==> src/rtl/csa_pkg.sv <==
// Shared types and helpers for the carry-save accumulator.
package csa_pkg;

  typedef enum logic [1:0] {
    ACCUM   = 2'd0,
    RESOLVE = 2'd1,
    HOLD    = 2'd2
  } state_t;

  // Widest operand/accumulator the helpers handle.
  localparam int MAX_W = 64;

  // Widen an n-bit value to MAX_W bits; callers truncate to their own width.
  function automatic logic [MAX_W-1:0] extend(input logic [MAX_W-1:0] v,
                                              input int n, input bit sgn);
    logic [MAX_W-1:0] r;
    logic             msb;
    r   = '0;
    msb = v[n-1];
    for (int i = 0; i < MAX_W; i++) begin
      if (i < n) r[i] = v[i];
      else       r[i] = sgn & msb;
    end
    return r;
  endfunction

  // Saturation ceiling for a w-bit counter: 2^w - 1.
  function automatic logic [MAX_W-1:0] count_max(input int w);
    return (MAX_W'(1) << w) - MAX_W'(1);
  endfunction

endpackage

==> src/rtl/carry_save_adder_l2.sv <==
// 3:2 carry-save compressor: one full adder per bit, no carry ripple.
module carry_save_adder_l2 #(
  parameter int N = 16
) (
  input  logic [N-1:0] a,
  input  logic [N-1:0] b,
  input  logic [N-1:0] c,
  output logic [N-1:0] sum,
  output logic [N-1:0] carry
);

  for (genvar i = 0; i < N; i++) begin : g_bit
    assign sum[i]   = a[i] ^ b[i] ^ c[i];
    assign carry[i] = (a[i] & b[i]) | (a[i] & c[i]) | (b[i] & c[i]);
  end

endmodule

==> src/rtl/carry_save_accumulator.sv <==
// Streaming accumulator: running total kept as (sum, carry), resolved once
// per packet by a single carry-propagate add.
module carry_save_accumulator
  import csa_pkg::*;
#(
  parameter int N      = 8,
  parameter int ACC_W  = 16,
  parameter int CNT_W  = 8,
  parameter int SIGNED = 0
) (
  input  logic             clk,
  input  logic             rst,
  input  logic             in_valid,
  output logic             in_ready,
  input  logic [N-1:0]     in_data,
  input  logic             in_last,
  output logic             out_valid,
  input  logic             out_ready,
  output logic [ACC_W-1:0] out_sum,
  output logic [CNT_W-1:0] out_count,
  output logic             out_ovf
);

  localparam logic [CNT_W-1:0] CNT_MAX = CNT_W'(count_max(CNT_W));

  state_t           state;
  logic [ACC_W-1:0] s_q;
  logic [ACC_W-1:0] c_q;
  logic [CNT_W-1:0] cnt_q;
  logic             dropped_q;

  logic [ACC_W-1:0] x;
  logic [ACC_W-1:0] csa_sum;
  logic [ACC_W-1:0] csa_carry;
  logic [ACC_W:0]   resolved;

  assign x        = ACC_W'(extend(MAX_W'(in_data), N, SIGNED != 0));
  assign in_ready = (state == ACCUM) && !rst;

  // Carry-propagate add only reads the registered pair, so it stays off
  // the one-FA-deep accumulate loop.
  assign resolved = {1'b0, s_q} + {1'b0, c_q};

  carry_save_adder_l2 #(.N(ACC_W)) u_csa (
    .a     (s_q),
    .b     (c_q),
    .c     (x),
    .sum   (csa_sum),
    .carry (csa_carry)
  );

  // Control FSM plus accumulator and result registers.
  always_ff @(posedge clk) begin
    if (rst) begin
      state     <= ACCUM;
      s_q       <= '0;
      c_q       <= '0;
      cnt_q     <= '0;
      dropped_q <= 1'b0;
      out_sum   <= '0;
      out_count <= '0;
      out_ovf   <= 1'b0;
      out_valid <= 1'b0;
    end else begin
      case (state)
        ACCUM: begin
          if (in_valid) begin
            s_q <= csa_sum;
            // Top carry bit has no home in ACC_W bits: it is a 2^ACC_W wrap.
            c_q <= {csa_carry[ACC_W-2:0], 1'b0};
            if (csa_carry[ACC_W-1]) dropped_q <= 1'b1;
            if (cnt_q != CNT_MAX) cnt_q <= cnt_q + 1'b1;
            if (in_last) state <= RESOLVE;
          end
        end
        RESOLVE: begin
          out_sum   <= resolved[ACC_W-1:0];
          out_ovf   <= (SIGNED != 0) ? 1'b0 : (dropped_q | resolved[ACC_W]);
          out_count <= cnt_q;
          out_valid <= 1'b1;
          state     <= HOLD;
        end
        HOLD: begin
          if (out_ready) begin
            out_valid <= 1'b0;
            s_q       <= '0;
            c_q       <= '0;
            cnt_q     <= '0;
            dropped_q <= 1'b0;
            state     <= ACCUM;
          end
        end
        default: state <= ACCUM;
      endcase
    end
  end

endmodule

==> config.mk <==
export PLATFORM = asap7
export DESIGN_NAME = carry_save_accumulator
export DESIGN_NICKNAME = d
export VERILOG_FILES = /design/src/rtl/csa_pkg.sv /design/src/rtl/carry_save_adder_l2.sv /design/src/rtl/carry_save_accumulator.sv
export SDC_FILE = /design/constraint.sdc
export NUM_CORES = 1
export LEC_CHECK = 0
export BUFFER_PORTS_ARGS = -buffer_cell BUFx2_ASAP7_75t_R
export CAP_MARGIN = 20
export CORE_ASPECT_RATIO = 0.6
export CORE_MARGIN = 1.2
export CORE_UTILIZATION = 54
export CORNER = TC
export CTS_CLUSTER_DIAMETER = 8
export DETAILED_ROUTE_END_ITERATION = 6
export GPL_ROUTABILITY_DRIVEN = 0
export PLACE_DENSITY = 0.78
export SETUP_SLACK_MARGIN = 10.0
export SYNTH_ARGS = -nofsm -noshare
export SYNTH_HDL_FRONTEND = slang
export SYNTH_SLANG_ARGS = --single-unit
==> constraint.sdc <==
# times in ps, capacitances in fF
create_clock -name clk -period 310 [get_ports clk]
set_input_delay 31 -clock clk [delete_from_list [all_inputs] [get_ports clk]]
set_output_delay 31 -clock clk [all_outputs]
set_load 10 [all_outputs]
==> results of run 1 <==
## cells by family after synthesis
logic type	Yosys count	synth area share, %
AND/OR/NAND/NOR	114	17.6
adder cells (fa/ha/maj)	19	4.41
buffers and inverters	91	9.32
AO/OA/AOI/OAI	120	23.7
flip-flops	68	34.1
XOR/XNOR	39	10.9
## per-stage QoR
stage	setup WS (ps)	hold slack (ps)	cells	util, %	power, µW
after floorplan	-3.29	32.9	451	-	388
after global placement	6.30	50.1	543	59.8	406
after CTS	7.84	6.57	565	62.1	610
after global routing	-7.09	5.01	570	62.6	625
final	5.91	8.21	570	62.6	609
after detailed placement	1.72	50.1	543	59.8	408
## cell usage after synthesis, drive strengths merged
library cell / count / area [µm²]
AND2: 17 / 1.49
AND3: 12 / 1.05
AND4: 2 / 0.204
AND5: 2 / 0.233
AO21: 26 / 2.27
AO22: 2 / 0.262
AO32: 1 / 0.117
AOI21: 10 / 1.17
AOI211: 5 / 0.875
AOI221: 1 / 0.204
BUF: 33 / 2.87
DFFHQN: 68 / 19.8
FA: 1 / 0.204
INV: 58 / 2.55
MAJ: 18 / 2.36
NAND2: 28 / 2.45
NAND3: 1 / 0.160
NOR2: 15 / 1.31
OA21: 20 / 2.04
OA211: 29 / 3.38
OA22: 10 / 1.46
OA33: 1 / 0.146
OAI21: 10 / 1.17
OAI22: 5 / 0.729
OR2: 13 / 1.14
OR3: 18 / 1.57
OR4: 5 / 0.510
OR5: 1 / 0.117
XNOR2: 19 / 3.13
XOR2: 20 / 3.21
## cell usage in the layout (no fill, tap or decap), types with 5 or more instances in the layout
cell type  Yosys  routed
DFFHQNx1      68      66
INVx1         57      55
BUFx2         23      43
BUFx3          2      34
OA211x2       29      29
NAND2x1       28      28
AO21x1        26      26
XOR2x2        20      20
OA21x2        20      20
OR3x1         18      18
MAJx2         18      18
AND2x2        17      17
NOR2x1        15      15
OR2x2         13      13
XNOR2x2       13      13
AND3x1        12      12
OA22x2        10      10
OAI21x1       10      10
AOI21x1       10      10
BUFx4          0       9
XNOR2x1        6       6
AOI211x1       5       5
OR4x1          5       5
OAI22x1        5       5
## where the power goes
part	total (µW)	switching, µW	internal (µW)
Combinational	119	68.9	49.7
Sequential	281	8.34	272
Clock	210	101	109
## routing by layer
| metal | up-vias | share of wire, % |
|---|---|---|
| M1 | 1614 | - |
| M2 | 2244 | 41 |
| M3 | 244 | 45 |
| M4 | 44 | 11 |
| M5 | 0 | 2.8 |
| M6 | 0 | 0 |
| M7 | - | 0 |
## flip-flops by register name, summed over array words and instances, names as in the netlist
signal,cells
c_q,15
cnt_q,8
dropped_q,1
out_count,8
out_ovf,1
out_sum,16
out_valid,1
s_q,16
state,2
## what timing repair did
item | in CTS | in global routing
endpoints found under the setup margin | 2 | 5
hold endpoints to repair | 2 | 0
gates cloned | 0 | 0
pin swaps | 2 | 4
gates resized for setup | 1 | 1
hold buffers | 4 | 0
setup buffers | 2 | 5
## tightest hold or removal path, cell delays in order
cell	delay, ps
BUFx2	21
AND3x1	18
BUFx2	17
## layout make-up
class,instances,area (µm²),share of cell area (%)
clock buffer,12,1.68,2.57
multi-input combinational,292,33.0,50.4
clock inverter,4,0.321,0.491
tap,58,1.69,2.59
timing repair buffer,78,6.25,9.57
sequential,68,19.9,30.4
inverter,58,2.58,3.95
## final timing paths
path	endpoint	slack (ps)	startpoint	cells after the start
worst min-delay path	state[0]	8	in_valid	3
worst min register to register	out_ovf	62	out_ovf	1
worst max-delay path	out_sum[15]	6	s_q[1]	8
worst max register to register	out_sum[15]	6	s_q[1]	8
==> flow_summary.ini, run 1 <==
[status]
status = completed

[cells_and_area]
drive_gt1_share_pct = 46.9
n_antenna_cell = 0
n_fill_cell = 559
area_delta_synth_final_pct = 12.2
finalInstanceArea_um2 = 65.3
nNetsFinal = 521

[sta]
slew_headroom_pct = 67.2
setup_tns_ps = 0
fin_skew_ps = 4.25
period_needed_ps = 304
rsz0062_at_grt = yes
hold_viol_final = 0
max_freq_ghz = 3.29
slew_violations = 0
setup_viol = 0
post-route-period-util_pct = 98.1
worst_slew_pin_slew_ps = 105

[worst_setup_path]
critPathKind = reg -> reg
required_ps = 360
path_cells = NOR2x1 -> FAx1 -> MAJx2 -> MAJx2 -> OA211x2 -> OA21x2 -> OA211x2 -> AOI211x1
end_kind = flop
critPathTopFamily = compound AO/OA/AOI/OAI gates
crit_path_max_incr_delay_ps = 60
path_max_fanout = 3
worst_path_max_delay_cell = DFFHQNx1
critPathLaunchType = flop
worstPathArrival_ps = 354
crit_buf_inv = 0

[worst_hold_path]
hold_class = in -> reg

[route]
dr.pass1.iters = 3
wirelength_um = 1140
drcViolationCount = 0
vias_per_cell = 7.27
detail-route-antenna-nets = 0
wl_m4_um = 122
vias = 4146
routedWlPerCell_um = 2.00
wl_m2_um = 470
drtIter0Drc = 60
m3WireLength_um = 516

[place]
postPlaceCellArea_um2 = 62.4
dpl.hpwl_um = 814
io_buffers = 39

[power]
p_per_area_mw_per_mm2 = 9330
ir_drop_v = 0.00371
p_leak_uw = 0.0648

[clock_network]
path_clk_slew_ps = 24
clock_latency_ps = 64
cts-root-buf = BUFx4
cts_buffers = 9
clk_path_buf_depth = 2
cts.sinks = 68
tritoncts = built
htreeDepth = 3

[global_route]
top_usage_layer = M2
grt_pass1_wl_um = 1850
grtUsagem2_pct = 21.4
grt_pass1_vias = 3831
grt_overflow = 0
grt_max_degree = 40
use_m3_pct = 15.6
globalRoutem4Util_pct = 3.20
track_usage_pct = 8.69

[floorplan]
die-area_um2 = 165
chipWidth_um = 15.8
pin_count = 40
rows = 29
die_h_um = 10.4
core_um2 = 104
start_util_pct = 55.7

[logic_synthesis]
ys_ff_latch = 68
synth_area_um2 = 58.2
syn-mean-instance-area_um2 = 0.129
syn_nets = 465
yosysWarnings = 1
ys_seq_area_share_pct = 34.1
synth_cell_types = 35
netlist_instances = 451

[flow_run]
cap_violations = 0
No activity file was read; power rests on OpenSTA's default activity.
==> run 2: changes to the inputs <==
BUFFER_PORTS_ARGS = -buffer_cell BUFx3_ASAP7_75t_R   (was -buffer_cell BUFx2_ASAP7_75t_R)
CORE_UTILIZATION = 40   (was 54)
PLACE_DENSITY = default   (was 0.78)
==> run 2 against run 1 <==
  * Count of clock-buffer cells in the layout up 3
  * Clock power up 4%
  * Via count down 2.4%
  * Core utilization down 16 points
  * Critical path type unchanged
==> flow_summary.ini, run 2 (synthesis gave the netlist of run 1 again) <==
[sta]
setup_viol = 0
max_freq_ghz = 3.33
hold_ws_ps = 5.98
rsz0062_at_grt = yes
hold_viol_final = 0
worst_slew_pin_slew_ps = 102
period_needed_ps = 300
slew_violations = 0
post-route-period-util_pct = 96.7
slew_headroom_pct = 68.0
fin_skew_ps = 4.06

[floorplan]
die-area_um2 = 211
chipWidth_um = 18.0
start_util_pct = 40.9
pin_count = 40
die_h_um = 11.7
core_um2 = 142
rows = 34

[cells_and_area]
finish.utilization_pct = 46.8
final_common_cell = BUFx3
area_delta_synth_final_pct = 14.3
reg_top3 = out_sum (16), s_q (16), c_q (15)
nNetsFinal = 523
n_antenna_cell = 0
drive_gt1_share_pct = 47.1
final_cell_mix = 74 x BUFx3, 66 x DFFHQNx1, 55 x INVx1, 29 x OA211x2, 28 x NAND2x1
n_fill_cell = 687

[worst_setup_path]
critPathLaunchType = flop
crit_start = s_q[1]
endpoint = out_sum[15]
path_max_fanout = 3
worstPathArrival_ps = 350
critPathKind = reg -> reg
required_ps = 360
end_kind = flop
r2r_end = out_sum[15]
worstRegToRegCells = 8
r2r-start = s_q[1]
r2r_slack_ps = 10

[route]
drtIter0Drc = 88
dr.pass1.iters = 4
vias = 4048
wirelength_um = 1150
drcViolationCount = 0
routedWlPerCell_um = 1.98
detail-route-antenna-nets = 0
m3WireLength_um = 479
wl_m4_um = 87
vias_per_cell = 6.96
wl_m2_um = 554

[status]
status = completed

[power]
p_per_area_mw_per_mm2 = 9330
p_leak_uw = 0.0676
ir_drop_v = 0.00306

[clock_network]
path_clk_slew_ps = 23
cts.sinks = 68
cts-root-buf = BUFx4
cts_buffers = 9
htreeDepth = 3
tritoncts = built
clk_path_buf_depth = 2
clock_latency_ps = 63

[global_route]
grt_pass1_vias = 3671
grt_pass1_wl_um = 1850
grt_overflow = 0
grt_max_degree = 40
track_usage_pct = 6.84

[place]
dpl.hpwl_um = 813
io_buffers = 39

[worst_hold_path]
hold_class = in -> reg

[flow_run]
cap_violations = 0
[run 2: how the worst min path moves through the flow]
stage          startpoint        to  slack, ps  depth (start not counted)
2_1_floorplan     in_last  state[0]         33                          1
3_3_place_gp      in_last  state[0]         49                          2
3_5_place_dp      in_last  state[0]         49                          2
4_1_cts          in_valid  state[0]          4                          3
5_1_grt          in_valid  state[0]          3                          3
6_report              rst  state[1]          6                          2
[run 2: power by group]
group	switching (µW)	total [µW]	internal [µW]	leakage, µW
registers	8.09	280	272	0.0151
logic	69.0	122	53.0	0.0497
clock network	94.4	218	124	0.00275
[run 2: layout make-up]
type	instances	area, µm²	area share [%]
multi-input combinational	292	33.0	49.6
sequential	68	19.9	29.8
timing repair buffer	80	7.06	10.6
inverter	58	2.58	3.88
clock buffer	15	2.01	3.02
tap	68	1.98	2.98
clock inverter	1	0.0729	0.110
[run 2: per-stage QoR]
stage	TNS, ps	cell area (µm²)	power (µW)	setup slack (ps)	cells
6_report	0	66.5	621	10.1	582
5_1_grt	0	66.5	638	0.935	582
4_1_cts	0	65.9	623	10.8	576
3_5_place_dp	0	63.5	411	2.88	555
3_3_place_gp	0	63.5	411	5.36	555
2_1_floorplan	-3.29	58.3	388	-3.29	451
[run 2: timing repair]
| item | in CTS | in global routing |
|---|---|---|
| pin swaps | 1 | 4 |
| endpoints found under the hold margin | 2 | 0 |
| endpoints found under the setup margin | 2 | 5 |
| setup buffers | 1 | 6 |
| resized for setup | 1 | 1 |
| hold buffers | 4 | 0 |
[run 2: critical path, cell delays in order, from the launching register on]
cell and delay (ps):
DFFHQNx1 58, NOR2x1 21, FAx1 26, MAJx2 35, MAJx2 31, OA211x2 37
OA21x2 32, OA211x2 33, AOI211x1 14
[run 2: layer usage]
layer / vias up / GRT usage [%] / share of wire, %
M7: - / 0 / 0
M6: 0 / 0 / 0
M5: 0 / 1.56 / 2.8
M4: 39 / 2.36 / 7.6
M3: 171 / 11.7 / 42
M2: 2219 / 17.9 / 48
M1: 1619 / - / -
==> run 3: changes to the inputs <==
ABC_AREA = 1   (was default)
CORE_UTILIZATION = 30   (was 40)
clock period = 270 ps   (was 310 ps; I/O delays follow)
==> run 3 against run 2 <==
  * Register-to-register slack got worse by 5 ps
  * Final cell count rose by 14%
  * Maximum frequency rose by 13%
  * Clock power rose by 18%
  * Critical endpoint is now out_sum[7]
==> flow_summary.ini, run 3 <==
[status]
status = completed

[sta]
post-route-period-util_pct = 98.1
period_needed_ps = 265
hold_viol_final = 0
setup_tns_ps = 0
slew_headroom_pct = 69.8
worst_slew_pin_slew_ps = 96.6
fin_skew_ps = 5.26
setup_viol = 0
rsz0062_at_grt = yes
max_freq_ghz = 3.78
setup_slack_ps = 5.20
slew_violations = 0

[worst_setup_path]
critPathLaunchType = flop
path_max_fanout = 5
worstRegToRegCells = 7
required_ps = 323
crit_cells = 7
path_cells = XOR2x2 -> NAND2x1 -> NAND2x1 -> OAI21x1 -> BUFx3 -> XOR2x2 -> OA21x2
crit_buf_inv = 1
end_kind = flop
worstPathArrival_ps = 318
critPathTopFamily = XOR/XNOR gates
crit_path_max_incr_delay_ps = 69
worst_path_max_delay_cell = DFFHQNx1
critPathKind = reg -> reg
r2r_slack_ps = 5

[route]
m3WireLength_um = 535
vias = 4443
drcViolationCount = 0
dr.pass1.iters = 4
vias_per_cell = 6.68
detail-route-antenna-nets = 0
wl_m4_um = 127
wirelength_um = 1280
routedWlPerCell_um = 1.92
drtIter0Drc = 53
wl_m2_um = 595

[place]
dpl.hpwl_um = 958
io_buffers = 39
postPlaceCellArea_um2 = 65.9
dp_slack_ps = 0.212

[logic_synthesis]
ys_seq_area_share_pct = 33.5
synth_area_leaders = DFFHQNx1 33%, AOI21x1 8.1%, INVx1 6.8%
ys_ff_latch = 68
ys_top_cells_by_count = 92 x INVx1, 68 x DFFHQNx1, 41 x AOI21x1
syn_nets = 512
ys_async_sr_fraction_pct = 0
synth_cell_types = 32
netlist_instances = 498
yosysWarnings = 1
yosysTopAreaCell = DFFHQNx1
syn-mean-instance-area_um2 = 0.119
yosysMostFrequentCell = INVx1
synth_top_flop_cell = DFFHQNx1
yosysTopAreaCellShare_pct = 33.5
synth_area_um2 = 59.3

[worst_hold_path]
hold_class = in -> reg
hold_depth = 4

[global_route]
grt_pass1_vias = 4013
grt_pass1_wl_um = 2040
grt_overflow = 0
grt_max_degree = 39
track_usage_pct = 5.74

[cells_and_area]
nNetsFinal = 596
n_antenna_cell = 0
final_common_cell = INVx1
reg_top3 = out_sum (16), s_q (16), c_q (15)
final_cell_mix = 87 x INVx1, 78 x BUFx3, 67 x DFFHQNx1, 41 x AOI21x1, 36 x AND2x2
finalInstanceArea_um2 = 71.2
drive_gt1_share_pct = 38.5
area_delta_synth_final_pct = 20.1
multi_input_area_um2 = 34.3
seq_area_um2 = 19.8
n_fill_cell = 940
finish.utilization_pct = 37.4

[floorplan]
die_h_um = 13.3
die-area_um2 = 273
rows = 39
chipWidth_um = 20.5
core_um2 = 190
start_util_pct = 31.1
pin_count = 40

[clock_network]
tritoncts = built
cts_buffers = 9
cts.sinks = 68
clock_latency_ps = 66
clk_path_buf_depth = 2
cts-root-buf = BUFx4
htreeDepth = 3
path_clk_slew_ps = 28

[power]
p_leak_uw = 0.0700
p_per_area_mw_per_mm2 = 10700
ir_drop_v = 0.00294
total_power_uw = 761

[flow_run]
cap_violations = 0
[run 3: cell types whose count changed in the layout (fill, tap and decap cells not counted), moves of 18 or more]
cell / delta
NOR2x1: +18
INVx1: +32
OA211x2: -28
MAJx2: -18
AND2x2: +19
AOI21x1: +31
[run 3: path summary, 6_finish.rpt]
check	start	endpoint
hold reg to reg	out_count[5]	out_count[5]
setup / recovery	s_q[5]	out_sum[7]
setup reg to reg	s_q[5]	out_sum[7]
hold / removal	in_data[3]	s_q[3]
[run 3: timing repair]
item                                    CTS  global route
hold endpoints to repair                  7             1
pin swaps                                 6            15
resized for setup                         1             8
setup buffers                             6            14
endpoints found under the setup margin   11            18
hold buffers                              7             1
[run 3: cells by family (layout without fill, tap and decap cells)]
group | after synthesis | count (layout) | share of synthesized area (%)
adder cells (fa/ha/maj) | 1 | 1 | 0.344
flip-flops | 68 | 68 | 33.5
buffers and inverters | 111 | 200 | 9.18
AO/OA/AOI/OAI | 163 | 163 | 29.9
AND/OR/NAND/NOR | 130 | 130 | 20.3
XOR/XNOR | 25 | 25 | 6.77
[run 3: area by class of cell]
| type | count | share of cell area, % |
|---|---|---|
| Clock buffer | 11 | 2.19 |
| Tap cell | 78 | 3.20 |
| Timing Repair Buffer | 88 | 11.0 |
| Sequential cell | 68 | 27.9 |
| Clock inverter | 5 | 1.37 |
| Inverter | 96 | 6.21 |
| Multi-Input combinational cell | 319 | 48.2 |
[run 3: per-stage QoR]
stage | hold WS, ps | std cells
2_1_floorplan | 29.6 | 498
3_3_place_gp | 49.4 | 621
3_5_place_dp | 49.3 | 621
4_1_cts | 1.09 | 650
5_1_grt | 0.309 | 665
6_report | 2.73 | 665
[run 3: report_power, final]
group          leakage [µW]  switching [µW]  total, µW  internal, µW
clock               0.00282             133        258           125
sequential           0.0151            10.4        327           317
combinational        0.0521             102        175          73.3
[run 3: worst min-delay path, stage by stage]
cell and delay (ps):
BUFx2 13, BUFx3 17, AO21x1 19, AOI21x1 9
[run 3: routing by layer]
layer  up-vias  track usage (%)  part of all wire (%)
M1        1772                -                     -
M2        2409             15.0                    46
M3         226             9.73                    42
M4          36             2.24                   9.9
M5           0             1.12                   1.8
M6           0                0                     0
M7           -                0                     0
